This run uses the IHP SG13G2 PDK with a modified .lib file. The gates' delay, capacitance and power values were changed, so the results differ from those of the original IHP SG13G2. The other PDK files (.lef, .gds, wire RC) are unchanged.

===== src/rtl/pattern_scan_if.sv =====
// pattern_scan_if: requester words in, scan results out, between word sources and the shared scan engine.
interface pattern_scan_if #(
  parameter int N_REQ  = 4,
  parameter int DATA_W = 8
);
  localparam int ID_W  = $clog2(N_REQ);
  localparam int CNT_W = $clog2(DATA_W + 1);
  logic [N_REQ-1:0]        req_valid;
  logic [N_REQ*DATA_W-1:0] req_data;
  logic [N_REQ-1:0]        req_ready;
  logic                    res_valid;
  logic                    res_ready;
  logic [ID_W-1:0]         res_id;
  logic [CNT_W-1:0]        res_count;
  logic                    res_last_hit;
  logic                    busy;
  modport master (
    output req_valid, req_data, res_ready,
    input  req_ready, res_valid, res_id, res_count, res_last_hit, busy
  );
  modport slave (
    input  req_valid, req_data, res_ready,
    output req_ready, res_valid, res_id, res_count, res_last_hit, busy
  );
endinterface


===== src/rtl/pattern_scan_arbiter.sv =====
// pattern_scan_arbiter: round-robin picks one requester word and shifts it MSB-first
// through a single time-shared Moore "101" detector, returning hit count and last-bit hit.
module pattern_scan_arbiter #(
  parameter int N_REQ  = 4,
  parameter int DATA_W = 8
) (
  input  logic clk,
  input  logic rst_n,
  pattern_scan_if.slave bus
);
  localparam int ID_W  = $clog2(N_REQ);
  localparam int CNT_W = $clog2(DATA_W + 1);

  typedef enum logic [1:0] {IDLE, SHIFT, DONE} state_t;
  typedef enum logic [1:0] {S0, S1, S2, S3} det_t;

  state_t            state_q, state_d;
  det_t              det_q, det_d, det_nx;
  logic [ID_W-1:0]   ptr_q, ptr_d, id_q, id_d, gnt_idx, cand;
  logic [DATA_W-1:0] sh_q, sh_d;
  logic [CNT_W-1:0]  cnt_q, cnt_d, bit_q, bit_d;
  logic              any_valid, accept;

  // Scan downward from the farthest candidate so the one closest to ptr wins.
  always_comb begin
    any_valid = 1'b0;
    gnt_idx   = '0;
    cand      = '0;
    for (int k = N_REQ - 1; k >= 0; k--) begin
      cand = ID_W'((int'(ptr_q) + k) % N_REQ);
      if (bus.req_valid[cand]) begin
        any_valid = 1'b1;
        gnt_idx   = cand;
      end
    end
  end

  // Gated by rst_n so no grant is offered while reset is held.
  assign accept        = any_valid && state_q == IDLE && rst_n;
  assign bus.req_ready = accept ? N_REQ'(1) << gnt_idx : '0;
  assign det_nx        = sh_q[DATA_W-1] ? (det_q == S2 ? S3 : S1) : (det_q == S1 ? S2 : S0);

  always_comb begin
    state_d = state_q;
    ptr_d   = ptr_q;
    id_d    = id_q;
    sh_d    = sh_q;
    det_d   = det_q;
    cnt_d   = cnt_q;
    bit_d   = bit_q;
    case (state_q)
      IDLE: if (accept) begin
        state_d = SHIFT;
        ptr_d   = gnt_idx == ID_W'(N_REQ - 1) ? '0 : gnt_idx + 1'b1;
        id_d    = gnt_idx;
        sh_d    = bus.req_data[gnt_idx*DATA_W +: DATA_W];
        det_d   = S0;
        cnt_d   = '0;
        bit_d   = '0;
      end
      SHIFT: begin
        sh_d    = sh_q << 1;
        det_d   = det_nx;
        cnt_d   = (det_nx == S3 && cnt_q != '1) ? cnt_q + 1'b1 : cnt_q;
        bit_d   = bit_q + 1'b1;
        state_d = bit_q == CNT_W'(DATA_W - 1) ? DONE : SHIFT;
      end
      DONE:    state_d = bus.res_ready ? IDLE : DONE;
      default: state_d = IDLE;
    endcase
  end

  always_ff @(posedge clk or negedge rst_n) begin
    if (!rst_n) begin
      state_q <= IDLE;
      ptr_q   <= '0;
      id_q    <= '0;
      sh_q    <= '0;
      det_q   <= S0;
      cnt_q   <= '0;
      bit_q   <= '0;
    end else begin
      state_q <= state_d;
      ptr_q   <= ptr_d;
      id_q    <= id_d;
      sh_q    <= sh_d;
      det_q   <= det_d;
      cnt_q   <= cnt_d;
      bit_q   <= bit_d;
    end
  end

  assign bus.res_valid    = state_q == DONE;
  assign bus.busy         = state_q != IDLE;
  assign bus.res_id       = id_q;
  assign bus.res_count    = cnt_q;
  assign bus.res_last_hit = det_q == S3;
endmodule


===== src/flat_wrapper.sv =====
// flat-port wrapper written by rule: the top's interface ports become plain ports
module pattern_scan_arbiter_flat 
#(
  parameter int N_REQ  = 4,
  parameter int DATA_W = 8
)
  (clk, rst_n, bus_req_valid, bus_req_data, bus_res_ready, bus_req_ready, bus_res_valid, bus_res_id, bus_res_count, bus_res_last_hit, bus_busy);
  pattern_scan_if #(.N_REQ(N_REQ), .DATA_W(DATA_W)) bus_i ();
  input  logic clk;
  input  logic rst_n;
  input wire logic [$bits(bus_i.req_valid)-1:0] bus_req_valid;
  input wire logic [$bits(bus_i.req_data)-1:0] bus_req_data;
  input wire logic [$bits(bus_i.res_ready)-1:0] bus_res_ready;
  output wire logic [$bits(bus_i.req_ready)-1:0] bus_req_ready;
  output wire logic [$bits(bus_i.res_valid)-1:0] bus_res_valid;
  output wire logic [$bits(bus_i.res_id)-1:0] bus_res_id;
  output wire logic [$bits(bus_i.res_count)-1:0] bus_res_count;
  output wire logic [$bits(bus_i.res_last_hit)-1:0] bus_res_last_hit;
  output wire logic [$bits(bus_i.busy)-1:0] bus_busy;
  assign bus_i.req_valid = bus_req_valid;
  assign bus_i.req_data = bus_req_data;
  assign bus_i.res_ready = bus_res_ready;
  assign bus_req_ready = bus_i.req_ready;
  assign bus_res_valid = bus_i.res_valid;
  assign bus_res_id = bus_i.res_id;
  assign bus_res_count = bus_i.res_count;
  assign bus_res_last_hit = bus_i.res_last_hit;
  assign bus_busy = bus_i.busy;
  pattern_scan_arbiter #(.N_REQ(N_REQ), .DATA_W(DATA_W)) u_core (.clk(clk), .rst_n(rst_n), .bus(bus_i));
endmodule

===== config.mk =====
export PLATFORM = ihp-sg13g2
export DESIGN_NAME = pattern_scan_arbiter_flat
export DESIGN_NICKNAME = d
export VERILOG_FILES = /design/src/rtl/pattern_scan_if.sv /design/src/rtl/pattern_scan_arbiter.sv /design/src/flat_wrapper.sv
export SDC_FILE = /design/constraint.sdc
export NUM_CORES = 1
export LEC_CHECK = 0
export ABC_CLOCK_PERIOD_IN_PS = 1300
export BUFFER_PORTS_ARGS = -buffer_cell sg13g2_buf_2
export CORE_UTILIZATION = 54
export DETAILED_ROUTE_END_ITERATION = 7
export GPL_TIMING_DRIVEN = 0
export HOLD_SLACK_MARGIN = 0.02
export LIB_FILES = /design/modified/sg13g2_stdcell_typ_1p20V_25C.lib
export PLACE_DENSITY = 0.82
export SLEW_MARGIN = 20
export SYNTH_ARGS = -nofsm -noshare
export SYNTH_HDL_FRONTEND = slang
export SYNTH_SLANG_ARGS = --single-unit

===== constraint.sdc =====
create_clock -name clk -period 1.3 [get_ports clk]
set_clock_uncertainty 0.1 [all_clocks]
set_input_delay 0.13 -clock clk [delete_from_list [all_inputs] [get_ports clk]]
set_output_delay 0.13 -clock clk [all_outputs]
set_load 0.005 [all_outputs]

===== ihp-sg13g2_excerpts/config.mk =====
# Some lines of ihp-sg13g2/config.mk
# A value set with ?= is a default, which the design's own settings replace.
export DONT_USE_CELLS += \
sg13g2_lgcp_1 \
sg13g2_sighold \
sg13g2_slgcp_1 \
sg13g2_dfrbp_2
export IO_PLACER_V ?= Metal2
export IO_PLACER_H ?= Metal3
export CORE_MARGIN ?= 17.5
export PLACE_DENSITY ?= 0.65
export MIN_ROUTING_LAYER    ?= Metal2
export MAX_ROUTING_LAYER    ?= Metal5

===== ihp-sg13g2_excerpts/tech.lef =====
# Some lines of ihp-sg13g2/lef/sg13g2_tech.lef
LAYER Metal2
  TYPE ROUTING ;
  DIRECTION VERTICAL ;
  PITCH 0.48 ;
  WIDTH 0.20 ;
END Metal2
LAYER Metal3
  TYPE ROUTING ;
  DIRECTION HORIZONTAL ;
  PITCH 0.42 ;
  WIDTH 0.20 ;
END Metal3
LAYER Metal4
  TYPE ROUTING ;
  DIRECTION VERTICAL ;
  PITCH 0.48 ;
  WIDTH 0.20 ;
END Metal4
LAYER Metal5
  TYPE ROUTING ;
  DIRECTION HORIZONTAL ;
  PITCH 0.42 ;
  WIDTH 0.20 ;
END Metal5
# Some lines of ihp-sg13g2/lef/sg13g2_stdcell.lef
SITE CoreSite
  CLASS CORE ;
  SIZE 0.48 BY 3.78 ;
END CoreSite

===== ihp-sg13g2_excerpts/setRC.tcl =====
# Some lines of ihp-sg13g2/setRC.tcl
# kohm/um and pF/um, for estimates until the routed wires are extracted.
set_layer_rc -layer Metal2 -resistance 2.53519E-03 -capacitance 1.69121E-04
set_layer_rc -layer Metal3 -resistance 1.54329E-03 -capacitance 1.82832E-04
set_layer_rc -layer Metal4 -resistance 6.31424E-04 -capacitance 1.66454E-04
set_layer_rc -layer Metal5 -resistance 6.84051E-04 -capacitance 8.57431E-05
set_wire_rc -signal -resistance 2.07259E-03 -capacitance 1.73072E-04
set_wire_rc -clock -resistance 2.48603E-03 -capacitance 1.44812E-04

===== ihp-sg13g2_excerpts/modified/cells.lib =====
/* modified .lib: these are not the original PDK's values */
/* Excerpt of the modified library that the flow read. Cells: for some kinds of gate, the type with
   the most instances after synthesis (run 1). It also covers part of the worst setup path after
   layout (run 1). Delay tables are given for some arcs of that path, cut to the rows and columns
   near its slews and loads. The other tables are samples, cut to their first index points.
   Everything else is left out. */
/* /design/modified/sg13g2_stdcell_typ_1p20V_25C.lib (modified) */
library (sg13g2_stdcell_typ_1p20V_25C) {
  delay_model : table_lookup;
  capacitive_load_unit (1,pf);
  leakage_power_unit : "1pW";
  time_unit : "1ns";
  voltage_unit : "1V";
  nom_voltage : 1.2;
  power_lut_template (POWER_7x7ds1) {
    variable_1 : input_transition_time;
    variable_2 : total_output_net_capacitance;
  }
  lu_table_template (TIMING_DELAY_7x7ds1) {
    variable_1 : input_net_transition;
    variable_2 : total_output_net_capacitance;
  }
  power_lut_template (passive_POWER_7x1ds1) {
    variable_1 : input_transition_time;
  }
  cell (sg13g2_a221oi_1) {
    area : 14.5152;
    cell_leakage_power : 184.692;
    pin (Y) {
      direction : "output";
      function : "!((A1*A2)+(B1*B2)+C1)";
      max_capacitance : 0.3;
      timing () {
        related_pin : "A1";
        timing_sense : negative_unate;
        timing_type : combinational;
        cell_rise (TIMING_DELAY_7x7ds1) {
          index_1 ("0.0186, 0.0966, 0.174");
          index_2 ("0.001, 0.0234");
          values ( \
            "0.0950431, 0.273541", \
            "0.120272, 0.300642", \
            "0.137782, 0.32107" \
          );
        }
      }
      internal_power () {
        related_pin : "C1";
        rise_power (POWER_7x7ds1) {
          index_1 ("0.0186, 0.0966");
          index_2 ("0.001, 0.0234, 0.039");
          values ( \
            "0.00386995, 0.00419442, 0.0041955", \
            "0.00372116, 0.00394626, 0.00398217" \
          );
        }
      }
    }
    pin (A1) {
      direction : "input";
      capacitance : 0.00246224;
    }
    pin (A2) {
      direction : "input";
      capacitance : 0.00249205;
    }
    pin (B1) {
      direction : "input";
      capacitance : 0.00242736;
    }
    pin (B2) {
      direction : "input";
      capacitance : 0.00250709;
    }
    pin (C1) {
      direction : "input";
      capacitance : 0.0023704;
    }
  }
  cell (sg13g2_and2_1) {
    area : 9.072;
    cell_leakage_power : 83.9421;
    pin (X) {
      direction : "output";
      function : "(A*B)";
      max_capacitance : 0.3;
      timing () {
        related_pin : "B";
        timing_sense : positive_unate;
        timing_type : combinational;
        cell_fall (TIMING_DELAY_7x7ds1) {
          index_1 ("0.0186, 0.0966, 0.174");
          index_2 ("0.001, 0.0234, 0.039");
          values ( \
            "0.0448547, 0.0861144, 0.111703", \
            "0.0710771, 0.113162, 0.138856", \
            "0.0882293, 0.131299, 0.15708" \
          );
        }
      }
    }
    pin (A) {
      direction : "input";
      capacitance : 0.0022883;
    }
    pin (B) {
      direction : "input";
      capacitance : 0.00228251;
    }
  }
  cell (sg13g2_buf_1) {
    area : 7.2576;
    cell_leakage_power : 77.2219;
    pin (X) {
      direction : "output";
      function : "A";
      max_capacitance : 0.3;
      timing () {
        related_pin : "A";
        timing_sense : positive_unate;
        timing_type : combinational;
        cell_rise (TIMING_DELAY_7x7ds1) {
          index_1 ("0.0186, 0.0966, 0.174");
          index_2 ("0.001, 0.0234, 0.039, 0.0648, 0.108");
          values ( \
            "0.0442338, 0.10263, 0.141413, 0.205429, 0.312362", \
            "0.0738471, 0.132813, 0.171659, 0.235574, 0.342671", \
            "0.0923713, 0.151993, 0.190765, 0.254788, 0.361742" \
          );
        }
        cell_fall (TIMING_DELAY_7x7ds1) {
          index_1 ("0.0186, 0.0966");
          index_2 ("0.001, 0.0234");
          values ( \
            "0.0469015, 0.096023", \
            "0.0760784, 0.126501" \
          );
        }
      }
    }
    pin (A) {
      direction : "input";
      capacitance : 0.00203705;
    }
  }
  cell (sg13g2_buf_2) {
    area : 9.072;
    pin (X) {
      direction : "output";
      function : "A";
      max_capacitance : 0.6;
      timing () {
        related_pin : "A";
        timing_sense : positive_unate;
        timing_type : combinational;
        cell_fall (TIMING_DELAY_7x7ds1) {
          index_1 ("0.0186, 0.0966");
          index_2 ("0.001, 0.0468");
          values ( \
            "0.0543325, 0.109086", \
            "0.0866225, 0.142533" \
          );
        }
      }
    }
    pin (A) {
      direction : "input";
      capacitance : 0.00235733;
    }
  }
  cell (sg13g2_dfrbpq_1) {
    area : 48.9888;
    cell_leakage_power : 311.415;
    pin (Q) {
      direction : "output";
      function : "IQ";
      max_capacitance : 0.3;
      timing () {
        related_pin : "CLK";
        timing_sense : non_unate;
        timing_type : rising_edge;
        cell_rise (TIMING_DELAY_7x7ds1) {
          index_1 ("0.0186, 0.0966, 0.174");
          index_2 ("0.001, 0.0234");
          values ( \
            "0.173506, 0.245927", \
            "0.21521, 0.288269", \
            "0.243703, 0.316628" \
          );
        }
      }
    }
    pin (CLK) {
      direction : "input";
      capacitance : 0.00249271;
      internal_power () {
        rise_power (passive_POWER_7x1ds1) {
          index_1 ("0.0186, 0.0966");
          values ( \
            "0.0115991, 0.0111935" \
          );
        }
      }
    }
    pin (D) {
      direction : "input";
      capacitance : 0.00127766;
    }
    pin (RESET_B) {
      direction : "input";
      capacitance : 0.00457799;
    }
    ff (IQ,IQN) {
      clear : "RESET_B'";
      clocked_on : "CLK";
      next_state : "D";
    }
  }
  cell (sg13g2_inv_1) {
    area : 5.4432;
    cell_leakage_power : 53.5527;
    pin (Y) {
      direction : "output";
      function : "!(A)";
      max_capacitance : 0.3;
      timing () {
        related_pin : "A";
        timing_sense : negative_unate;
        timing_type : combinational;
        cell_rise (TIMING_DELAY_7x7ds1) {
          index_1 ("0.0186, 0.0966");
          index_2 ("0.001, 0.0234, 0.039");
          values ( \
            "0.0168631, 0.0696155, 0.105072", \
            "0.0326634, 0.104451, 0.14132" \
          );
        }
      }
    }
    pin (A) {
      direction : "input";
      capacitance : 0.00223661;
    }
  }
  cell (sg13g2_mux2_1) {
    area : 18.144;
    cell_leakage_power : 145.34;
    pin (X) {
      direction : "output";
      function : "(!S*A0)+(S*A1)";
      max_capacitance : 0.3;
      timing () {
        related_pin : "A0";
        timing_sense : positive_unate;
        timing_type : combinational;
        cell_rise (TIMING_DELAY_7x7ds1) {
          index_1 ("0.0186, 0.0966, 0.174");
          index_2 ("0.001, 0.0234, 0.039");
          values ( \
            "0.0583219, 0.110455, 0.143224", \
            "0.0845385, 0.136917, 0.169757", \
            "0.102379, 0.155416, 0.188362" \
          );
        }
      }
    }
    pin (A0) {
      direction : "input";
      capacitance : 0.00286397;
    }
    pin (A1) {
      direction : "input";
      capacitance : 0.00297115;
    }
    pin (S) {
      direction : "input";
      capacitance : 0.00520182;
    }
  }
  cell (sg13g2_nand2_1) {
    area : 7.2576;
    cell_leakage_power : 94.2449;
    pin (Y) {
      direction : "output";
      function : "!(A*B)";
      max_capacitance : 0.3;
      timing () {
        related_pin : "A";
        timing_sense : negative_unate;
        timing_type : combinational;
        cell_rise (TIMING_DELAY_7x7ds1) {
          index_1 ("0.0186, 0.0966, 0.174");
          index_2 ("0.001, 0.0234, 0.039");
          values ( \
            "0.0204462, 0.0781743, 0.117086", \
            "0.039335, 0.116562, 0.156862", \
            "0.0487614, 0.146977, 0.192091" \
          );
        }
      }
    }
    pin (A) {
      direction : "input";
      capacitance : 0.00314566;
    }
    pin (B) {
      direction : "input";
      capacitance : 0.00324615;
    }
  }
  cell (sg13g2_nor2b_1) {
    area : 9.072;
    cell_leakage_power : 84.6677;
    pin (Y) {
      direction : "output";
      function : "!(A+!B_N)";
      max_capacitance : 0.3;
      timing () {
        related_pin : "A";
        timing_sense : negative_unate;
        timing_type : combinational;
        cell_rise (TIMING_DELAY_7x7ds1) {
          index_1 ("0.0186, 0.0966");
          index_2 ("0.001, 0.0234");
          values ( \
            "0.028964, 0.137832", \
            "0.0477684, 0.166755" \
          );
        }
      }
    }
    pin (A) {
      direction : "input";
      capacitance : 0.00225108;
    }
    pin (B_N) {
      direction : "input";
      capacitance : 0.00174477;
    }
  }
  cell (sg13g2_o21ai_1) {
    area : 9.072;
    cell_leakage_power : 94.98;
    pin (Y) {
      direction : "output";
      function : "!((A1+A2)*B1)";
      max_capacitance : 0.3;
      timing () {
        related_pin : "A1";
        timing_sense : negative_unate;
        timing_type : combinational;
        cell_fall (TIMING_DELAY_7x7ds1) {
          index_1 ("0.0966, 0.174");
          index_2 ("0.001, 0.0234");
          values ( \
            "0.0453916, 0.109464", \
            "0.0557293, 0.127905" \
          );
        }
      }
      internal_power () {
        related_pin : "B1";
        rise_power (POWER_7x7ds1) {
          index_1 ("0.0186, 0.0966");
          index_2 ("0.001, 0.0234");
          values ( \
            "0.00277909, 0.00362184", \
            "0.00252741, 0.00323452" \
          );
        }
      }
    }
    pin (A1) {
      direction : "input";
      capacitance : 0.00350641;
    }
    pin (A2) {
      direction : "input";
      capacitance : 0.00347422;
    }
    pin (B1) {
      direction : "input";
      capacitance : 0.00333802;
    }
  }
  cell (sg13g2_or3_1) {
    area : 12.7008;
    cell_leakage_power : 76.8115;
    pin (X) {
      direction : "output";
      function : "(A+B+C)";
      max_capacitance : 0.3;
      timing () {
        related_pin : "C";
        timing_sense : positive_unate;
        timing_type : combinational;
        cell_fall (TIMING_DELAY_7x7ds1) {
          index_1 ("0.0186, 0.0966, 0.174");
          index_2 ("0.001, 0.0234");
          values ( \
            "0.12503, 0.20797", \
            "0.156849, 0.24051", \
            "0.182445, 0.267558" \
          );
        }
      }
    }
    pin (A) {
      direction : "input";
      capacitance : 0.00259423;
    }
    pin (B) {
      direction : "input";
      capacitance : 0.00252763;
    }
    pin (C) {
      direction : "input";
      capacitance : 0.00240308;
    }
  }
}

(results with the modified .lib)
Word level (Yosys, flattened, before mapping)
Index checks and enable logic that the tools add are counted.
Word-level totals
  flip-flop bits (word level): 24
  input port bits: 39
  output and inout bits: 13
  word-level logic and storage cells: 72
Cells by class
  add/sub/neg operators: 6
  $lt $le $gt $ge: 4
  equal/unequal tests: 11
  shift operators: 2
  muxes and demuxes: 33
  reduce and logical (&&, ||, !) cells: 9
Operators by type and width (number)
  indexed part select 32 x 6 -> 8 bit: 1
  2-to-1 mux 2 bit: 12
  case mux 4 bit (2 select lines): 2
  case mux 8 bit (2 select lines): 1
  < comparator 2 x 3 -> 1 bit (second input constant): 4
  2-to-1 mux 4 bit: 3
  equality test 2 bit (second input constant): 5
  adder 4 x 1 -> 4 bit (second input constant): 2
  binary-select mux 1 bit (select 2 bit): 4
  2-to-1 mux 1 bit: 8
  2-to-1 mux 8 bit: 1
  case mux 2 bit (3 select lines): 1
  adder 2 x 1 -> 2 bit (second input constant): 2
  adder 2 bit (second input constant): 2
  equality test 2 x 1 -> 1 bit (second input constant): 2
  equality test 4 x 3 -> 1 bit (second input constant): 1
  inequality test 2 x 1 -> 1 bit (second input constant): 2
  inequality test 4 bit (second input constant): 1
  case mux 2 bit (2 select lines): 1
  AND reduction 2 bit: 2
  nonzero test 2 bit: 2
  left shift 1 x 2 -> 4 bit (first input constant): 1
  logical AND 1 bit: 3
  AND reduction 3 bit: 1
  logical NOT 2 bit: 1

Depth between registers and ports, before layout
Gate-level depths: netlist (run 1).
  depth after elaboration: 11
  depth in mapped cells: 8
  mapped depth without buffers: 5

Worst setup path before layout (run 1)
Ideal clock, no wire load.
  path kind: flip-flop to flip-flop
  start: reg u_core.ptr_q[1]
  end: reg u_core.sh_q[0]
  library setup time: 139 ps
  arrival: 883 ps
  required time: 1061 ps
  slack: 178 ps
  cell stages (with the launch flop): 8
  path buffers: 2
  period minus slack after synthesis: 1122 ps
  cell sequence: dfrbpq_1 > buf_8 > nand2_1 > a221oi_1 > buf_2 > nand2b_2 > nor3_1 > or4_1
Between the ends
  cells in the longest elaborated chain, start to end: 11
  elaborated cells between the ends (all ways): 26
  classes of those cells: add/sub (3); eq/ne (1); shift (1); mux (18); reduce/logical (3)
Ends and longest elaborated chain
  start, declared: line pattern_scan_arbiter.sv:19  | logic [ID_W-1:0] ptr_q, ptr_d, id_q, id_d, gnt_idx, cand;
  start signal, assigned: line pattern_scan_arbiter.sv:84  | ptr_q <= ptr_d;
  parallel branches: the longest is 11 deep, another holds adder 2 bit
  end signal, assigned: line pattern_scan_arbiter.sv:78  | sh_q <= '0;
  end signal, assigned: line pattern_scan_arbiter.sv:86  | sh_q <= sh_d;
  end, declared: line pattern_scan_arbiter.sv:20  | logic [DATA_W-1:0] sh_q, sh_d;
Several ways; the timed one is not identified. The select of a mux whose other input is x is not followed.
A chain may end at the register's enable or synchronous reset.

Worst setup path after layout (run 1)
  start: reg u_core.state_q[0]
  end: reg u_core.sh_q[5]
Between the ends
  cells in the longest elaborated chain, start to end: 5
  elaborated cells between the ends (all ways): 8
  classes of those cells: eq/ne (2); mux (1); reduce/logical (5)
Ends and longest elaborated chain
  start, declared: line pattern_scan_arbiter.sv:17  | state_t state_q, state_d;
  start signal, assigned: line pattern_scan_arbiter.sv:83  | state_q <= state_d;
  logical NOT 2 bit: line pattern_scan_arbiter.sv:39, pattern_scan_arbiter.sv:51
  logical AND 1 bit (2 in a row): line pattern_scan_arbiter.sv:39  | assign accept = any_valid && state_q == IDLE && rst_n;
  inequality test 2 x 1 -> 1 bit (no source line)
  AND reduction 2 bit (no source line)
Several ways; a longest one is shown, not always the timed one.

The excerpt's cells in the synthesized netlist (run 1)
Cells by type
  o21ai_1: number 31, area 281.2 um^2
  dfrbpq_1: number 24, area 1175.7 um^2
  and2_1: number 18, area 163.3 um^2
  inv_1: number 17, area 92.5 um^2
  a221oi_1: number 16, area 232.2 um^2
  nand2_1: number 16, area 116.1 um^2
  nor2b_1: number 7, area 63.5 um^2
  buf_1: number 7, area 50.8 um^2
  or3_1: number 5, area 63.5 um^2
  buf_2: number 3, area 27.2 um^2
  mux2_1: number 2, area 36.3 um^2
  other types (18): number 80, area 881.6 um^2
  all cells: number 226, area 3184.1 um^2

Slew, load and delay along the final worst setup path (run 1)
Extracted parasitics: loads include the wires, and delays are computed at the effective capacitance, not at the whole load.
Launch
  path kind: flip-flop to flip-flop
  launch clock arrival: 0.1641 ns
Arc by arc
  dfrbpq_1: pins CLK -> Q, edge in and out rise -> rise, wire delay to the input 0.0000 ns, input slew 0.0364 ns, fanout 3, load 0.0098 pF, arc delay 0.2116 ns, output arrival 0.3756 ns
  buf_1: pins A -> X, edge in and out rise -> rise, wire delay to the input 0.0001 ns, input slew 0.0548 ns, fanout 1, load 0.0057 pF, arc delay 0.0704 ns, output arrival 0.4460 ns
  buf_1: pins A -> X, edge in and out rise -> rise, wire delay to the input 0.0001 ns, input slew 0.0300 ns, fanout 3, load 0.0138 pF, arc delay 0.0819 ns, output arrival 0.5280 ns
  buf_1: pins A -> X, edge in and out rise -> rise, wire delay to the input 0.0001 ns, input slew 0.0571 ns, fanout 8, load 0.0456 pF, arc delay 0.1721 ns, output arrival 0.7003 ns
  o21ai_1: pins A1 -> Y, edge in and out rise -> fall, wire delay to the input 0.0005 ns, input slew 0.1695 ns, fanout 4, load 0.0164 pF, arc delay 0.1044 ns, output arrival 0.8052 ns
  buf_1: pins A -> X, edge in and out fall -> fall, wire delay to the input 0.0002 ns, input slew 0.0776 ns, fanout 3, load 0.0144 pF, arc delay 0.0990 ns, output arrival 0.9043 ns
  buf_2: pins A -> X, edge in and out fall -> fall, wire delay to the input 0.0000 ns, input slew 0.0480 ns, fanout 8, load 0.0387 pF, arc delay 0.1116 ns, output arrival 1.0159 ns
  and2_1: pins B -> X, edge in and out fall -> fall, wire delay to the input 0.0005 ns, input slew 0.0638 ns, fanout 1, load 0.0031 pF, arc delay 0.0639 ns, output arrival 1.0803 ns
  or3_1: pins C -> X, edge in and out fall -> fall, wire delay to the input 0.0000 ns, input slew 0.0161 ns, fanout 1, load 0.0017 pF, arc delay 0.1267 ns, output arrival 1.2070 ns
At the end point
  arrival: 1.2070 ns
  required time: 1.2399 ns
  slack: 0.0329 ns

(results with the modified .lib)
==> metrics.yaml, run 1 <==
drt:
  drtIter0Drc: 179
  via_count: 1995
  top_layer: "Metal5"
  wl_per_cell_um: 24.9
  routed_wl_mm: 7.96
  wl_metal2_mm: 4.14
  antenna_left: 0
  metal4_length_um: 258
  drc: 0
  drt_first_pass_iters: 4
  avgViaCountPerCell: 6.25
  wl_metal3_mm: 3.56
clock_tree:
  clk_pin_slew_ps: 40
  cts_tree: "built"
  cts-root-buf: "buf_4"
  htree_num_levels: 2
  cts_made_buffers: 5
  cts.sinks: 24
  clock_path_buffers: 2
  clk_latency_ps: 170
global_routing:
  grt_max_degree: 9
  grt_remaining_overflow: 0
  antenna_found_initial: 0
  grt_util_all_layers_pct: 8.73
  grt_pass1_wl_mm: 12.2
  grt_pass1_vias: 1970
synthesis:
  synth.distinct_cells: 29
  yosysWarnings: 1
  ys_seq_elements: 24
  synth_cells: 226
  synthesis.nets: 265
  synth.yosys.seq_area_share_pct: 36.9
  synth_area_per_cell_um2: 14.1
  syn_area_um2: 3180
setup_path:
  cp.required_ps: 1240
  critical_path.most_common_cell: "buf_1"
  cpPeakStageDelay_ps: 210
  cp_max_fo: 8
  r2r_end: "u_core.sh_q[5]"
  cp-start-kind: "flop"
  worst-r2r-cell-count: 8
  worstPathArrival_ps: 1210
  worst-setup-path-type: "reg -> reg"
  timing.rr.start: "u_core.state_q[0]"
  slowest_stage: "dfrbpq_1"
  crit_path_end_kind: "flop"
  rrSetupSlack_ps: 30
  cp_cell_sequence: "buf_1 -> buf_1 -> buf_1 -> o21ai_1 -> buf_1 -> buf_2 -> and2_1 -> or3_1"
sta:
  fmax_ghz: 0.789
  period_minus_slack_ps: 1270
  maxSlewHeadroom_pct: 87.8
  hold_viol: 0
  finalSetupViolCount: 0
  drv_fanout: 0
  min_period_over_period_pct: 97.5
  fin_ws_ps: 32.9
  finalMaxSlewViolations: 0
  tightest_slew_ps: 306
final_layout:
  drive_gt1_share_pct: 26.6
  area_delta_synth_final_pct: 30.1
  diodes: 0
  fin_util_pct: 75.6
  final_net_count: 360
placed_design:
  hpwl_mm: 5.95
  io_buffer_count: 49
  pre_cts_ws_ps: -633
  gp_congestion: 0.548
power:
  powerDensity_nw_per_um2: 919
  max-vdd-ir-drop_uv: 12400
  power.leakage_nw: 94.3
worst_hold_path:
  min_to: "u_core.state_q[1]"
  min-delay-start: "bus_res_ready"
  hold_depth: 3
  hold_class: "in -> reg"
floorplan:
  rows: 19
  num_tap_cells: 0
  start_util_pct: 58.1
  core-area_um2: 5480
  die_h_um: 112
  pin_count: 52
  die_w_um: 112
  dieArea_um2: 12500
job:
  max_cap_violations: 0
status:
  outcome: "finished clean"
==> synthesized netlist by cell type <==
cell      number  area (um2)
o21ai_1       31         281
dfrbpq_1      24        1180
and2_1        18         163
inv_1         17        92.5
a221oi_1      16         232
nand2_1       16         116
a21oi_1       15         136
nand2b_1      10        90.7
buf_1          7        50.8
nor2_1         7        50.8
nor2b_1        7        63.5
nand4_1        6        65.3
nor3_1         6        54.4
a21o_1         5        63.5
and3_1         5        63.5
nand3b_1       5        63.5
or3_1          5        63.5
a22oi_1        4        43.4
buf_8          4        94.3
nand3_1        4        36.3
buf_2          3        27.2
mux2_1         2        36.3
nand2b_2       2        29.0
or2_1          2        18.1
and4_1         1        14.5
nor2_2         1        10.9
nor4_2         1        21.8
or2_2          1        10.9
or4_1          1        14.5
==> registers in the layout (all words and copies together) (netlist names) <==
| name | count |
|---|---|
| u_core.bit_q | 4 |
| u_core.bus.res_count | 4 |
| u_core.bus.res_id | 2 |
| u_core.det_q | 2 |
| u_core.ptr_q | 2 |
| u_core.sh_q | 8 |
| u_core.state_q | 2 |
==> layer usage <==
layer / GRT usage, % / vias to the layer above
Metal5: 0 / -
Metal4: 0.116 / 2
Metal3: 14.4 / 50
Metal2: 21.2 / 922
Metal1: - / 1021
==> power by group <==
part	switching [mW]	total, mW	internal (mW)
Clock	0.158	0.347	0.189
Combinational	0.740	1.78	1.04
Sequential	0.163	1.68	1.52
Total	1.06	3.80	2.74
==> logic make-up (layout without fill, tap and decap cells) <==
logic type	Yosys count	count (layout)	share of synthesized area, %
AND/OR/NAND/NOR	98	98	29.9
multiplexers	2	2	1.14
flip-flops	24	24	36.9
AO/OA/AOI/OAI	71	71	23.8
buffers and inverters	31	124	8.32
==> placed cells by master (no fill, tap or decap), types with 4 or more instances in the layout <==
cell type	n
nand4_1	6
nand2b_1	10
inv_1	17
nor2b_1	7
nor2_1	7
o21ai_1	31
buf_1	33
a21oi_1	15
or3_1	5
nand3b_1	5
buf_4	9
buf_2	55
a22oi_1	4
and3_1	5
nand2_1	14
a21o_1	5
a221oi_1	16
buf_8	10
nand3_1	4
and2_1	18
nor3_1	4
dfrbpq_1	22
==> worst max-delay path: cells and delay by family, from the launching register on <==
| kind | cells | cell delay [ps] |
|---|---|---|
| AOI/OAI and AO/OA | 1 | 100 |
| buffers and inverters | 5 | 530 |
| DFF | 1 | 210 |
| and+or+nand+nor | 2 | 190 |
==> how the worst max path moves through the flow <==
stage | cells past startpoint | end | from | slack, ps
finish | 8 | u_core.sh_q[5] | u_core.state_q[0] | 30
global route | 8 | u_core.sh_q[4] | u_core.state_q[0] | -40
CTS | 9 | u_core.sh_q[6] | u_core.ptr_q[1] | 2
detailed placement | 12 | bus_req_ready[1] | rst_n | -630
global placement | 8 | bus_req_ready[1] | rst_n | -210
floorplan | 7 | u_core.sh_q[0] | u_core.ptr_q[1] | 180
==> cell type report <==
cell class	instances	area, um2
plain buffers	11	136
clock buffers	5	72.6
fillers	251	1340
repair buffers	91	896
flip-flops and latches	24	1180
multi-input cells	171	1770
inverters	17	92.5
==> stage by stage <==
| stage | setup TNS [ps] | hold slack, ps | power, mW | instance area (um2) | std cells |
|---|---|---|---|---|---|
| after global placement | -2260 | 174 | 3.09 | 3630 | 275 |
| final | 0 | 47.3 | 3.80 | 4140 | 319 |
| after floorplan | 0 | 138 | 2.73 | 3180 | 226 |
| after global routing | -127 | 43.3 | 3.99 | 4140 | 319 |
| after CTS | 0 | 44.1 | 3.64 | 4020 | 307 |
| after detailed placement | -9550 | 182 | 3.19 | 3770 | 294 |
==> timing repair <==
| item | CTS | global route |
|---|---|---|
| hold buffers | 0 | 0 |
| gates resized for setup | 29 | 13 |
| pin swaps | 4 | 4 |
| setup endpoints to repair | 22 | 13 |
| setup buffers | 10 | 15 |
No activity file was read; power rests on OpenSTA's default activity.
==> run 2: changes to the inputs <==
CORE_UTILIZATION = 30   (was 54)
CTS_BUF_LIST = sg13g2_buf_4 sg13g2_buf_8   (was default)
PLACE_DENSITY = 0.51   (was 0.82)
(results with the modified .lib)
==> run 2 against run 1 <==
Register-to-register slack better by 40 ps. Critical path depth stayed put. Fmax hardly changed. Critical endpoint is now bus_req_ready[1].
==> metrics.yaml, run 2 (synthesized netlist as in run 1, its figures left out) <==
floorplan:
  die_h_um: 138  # +23%
  rows: 26  # +7
  start_util_pct: 31.5  # -27 points
  dieArea_um2: 19100  # +52%
  num_tap_cells: 0  # unchanged
  die_w_um: 138  # +23%
  pin_count: 52  # unchanged
  core-area_um2: 10100  # +84%
global_routing:
  grt_max_degree: 9  # unchanged
  grt_pass1_wl_mm: 13.3  # +8.9%
  grt_util_all_layers_pct: 6.15  # -2.6 points
  grt_pass1_vias: 2011  # +2.1%
  grt_remaining_overflow: 0  # unchanged
  antenna_found_initial: 0  # unchanged
clock_tree:
  cts_made_buffers: 5  # unchanged
  clock_path_buffers: 2  # unchanged
  htree_num_levels: 2  # unchanged
  cts-root-buf: "buf_4"
  cts_tree: "built"
  clk_latency_ps: 160  # about the same
  clk_pin_slew_ps: 40  # about the same
  ctsHoldBuffers: 0  # unchanged
  cts.sinks: 24  # unchanged
sta:
  tightest_slew_ps: 272  # -34.1 ps
  drv_fanout: 0  # unchanged
  fmax_ghz: 0.789  # about the same
  setup_tns_ps: 0  # unchanged
  hold_ws_ps: 36.7  # -10.6 ps
  finalMaxSlewViolations: 0  # unchanged
  maxSlewHeadroom_pct: 89.1  # +1.4 points
  hold_viol: 0  # unchanged
  period_minus_slack_ps: 1270  # -0.194 ps
  min_period_over_period_pct: 97.5  # about the same
  finalSetupViolCount: 0  # unchanged
  rsz0062_at_grt: "true"
final_layout:
  layout_common_cells: "buf_2, o21ai_1, buf_1"
  final_common_cell: "buf_2"
  max_flop_register: "u_core.sh_q"
  num-fill-cells: 671  # +170%
  final_net_count: 355  # -1.4%
  diodes: 0  # unchanged
  final_area_um2: 4140  # about the same
  drive_gt1_share_pct: 29.0  # +2.3 points
  layout.cells.non_filler: 314  # -1.6%
  largest_reg_flops: 8  # unchanged
  area_delta_synth_final_pct: 30.0  # about the same
setup_path:
  worstPathArrival_ps: 1040  # -170 ps
  crit_path_end_kind: "output pin"
  worst-setup-path-type: "reg -> out"
  cp_max_fo: 7  # -1
  critPathBufInv: 3  # -2
  slowest_stage: "dfrbpq_2"
  cp-start-kind: "flop"
  cp_cell_sequence: "nand2b_1 -> or2_2 -> nand2b_2 -> buf_8 -> buf_16 -> nor2_2 -> and2_1 -> buf_2"
  cpPeakStageDelay_ps: 210  # about the same
  cp.required_ps: 1070  # -170 ps
  crit_family: "simple AND/OR/NAND/NOR gates"
drt:
  antenna_left: 0  # unchanged
  avgViaCountPerCell: 5.91  # -5.5%
  routed_wl_mm: 8.37  # +5.2%
  drt_first_pass_iters: 6  # +2
  drtIter0Drc: 79  # -56%
  via_count: 1856  # -7.0%
  drc: 0  # unchanged
  wl_per_cell_um: 26.6  # +6.8%
placed_design:
  hpwl_mm: 6.68  # +12%
  io_buffer_count: 49  # unchanged
  gp_congestion: 0.529  # -3.5%
  placed_cell_area_um2: 3770  # unchanged
  dp_cells: 294  # unchanged
power:
  power.leakage_nw: 339  # +260%
  powerDensity_nw_per_um2: 913  # -0.60%
  p_total_mw: 3.78  # -0.69%
  max-vdd-ir-drop_uv: 6340  # -49%
job:
  max_cap_violations: 0  # unchanged
worst_hold_path:
  hold_class: "in -> reg"
status:
  outcome: "finished clean"
-- run 2: routing by layer --
metal	global-route usage, %	vias to the layer above	routed length [um]
Metal5	0	-	0
Metal4	0	0	97
Metal3	10.2	26	3970
Metal2	14.9	823	4300
Metal1	-	1007	-
-- run 2: cell type report --
type	instances	area, um2	share of cell area (%)
Multi-Input combinational cell	171	1770	42.9
Sequential cell	24	1180	28.5
Timing Repair Buffer	85	856	20.7
Buffer	12	160	3.86
Inverter	17	94.3	2.28
Clock buffer	5	72.6	1.75
-- run 2: stage by stage --
step,setup slack (ps),util (%)
6_report,33.1,41.0
3_5_place_dp,-683,37.3
4_1_cts,3.53,40.1
2_1_floorplan,178,-
3_3_place_gp,-335,35.9
5_1_grt,-26.4,41.0
-- run 2: what timing repair did --
action | in CTS | in global routing
resized for setup | 33 | 14
endpoints found under the setup margin | 23 | 15
setup buffers | 9 | 11
pin swaps | 4 | 6
-- run 2: path summary, 6_finish.rpt --
| path | start | to | slack, ps | cells past startpoint |
|---|---|---|---|---|
| min in group asynchronous | rst_n | u_core.state_q[0] | 70 | 1 |
| max in group asynchronous | rst_n | u_core.sh_q[0] | 760 | 2 |
| worst min-delay path | bus_res_ready | u_core.state_q[1] | 40 | 3 |
| worst max-delay path | u_core.state_q[0] | bus_req_ready[1] | 30 | 8 |
| worst min register to register | u_core.bus.res_id[1] | u_core.bus.res_id[1] | 190 | 2 |
| worst max register to register | u_core.ptr_q[1] | u_core.sh_q[5] | 70 | 9 |
-- run 2: worst min-delay path, cell delays in order --
cell and delay [ps]:
buf_2 40, nand2b_1 60, nand2_1 40
-- run 2: power by group --
| group | internal, mW | switching [mW] | total (mW) |
|---|---|---|---|
| clock network | 0.189 | 0.150 | 0.339 |
| logic | 1.04 | 0.723 | 1.76 |
| registers | 1.52 | 0.158 | 1.68 |
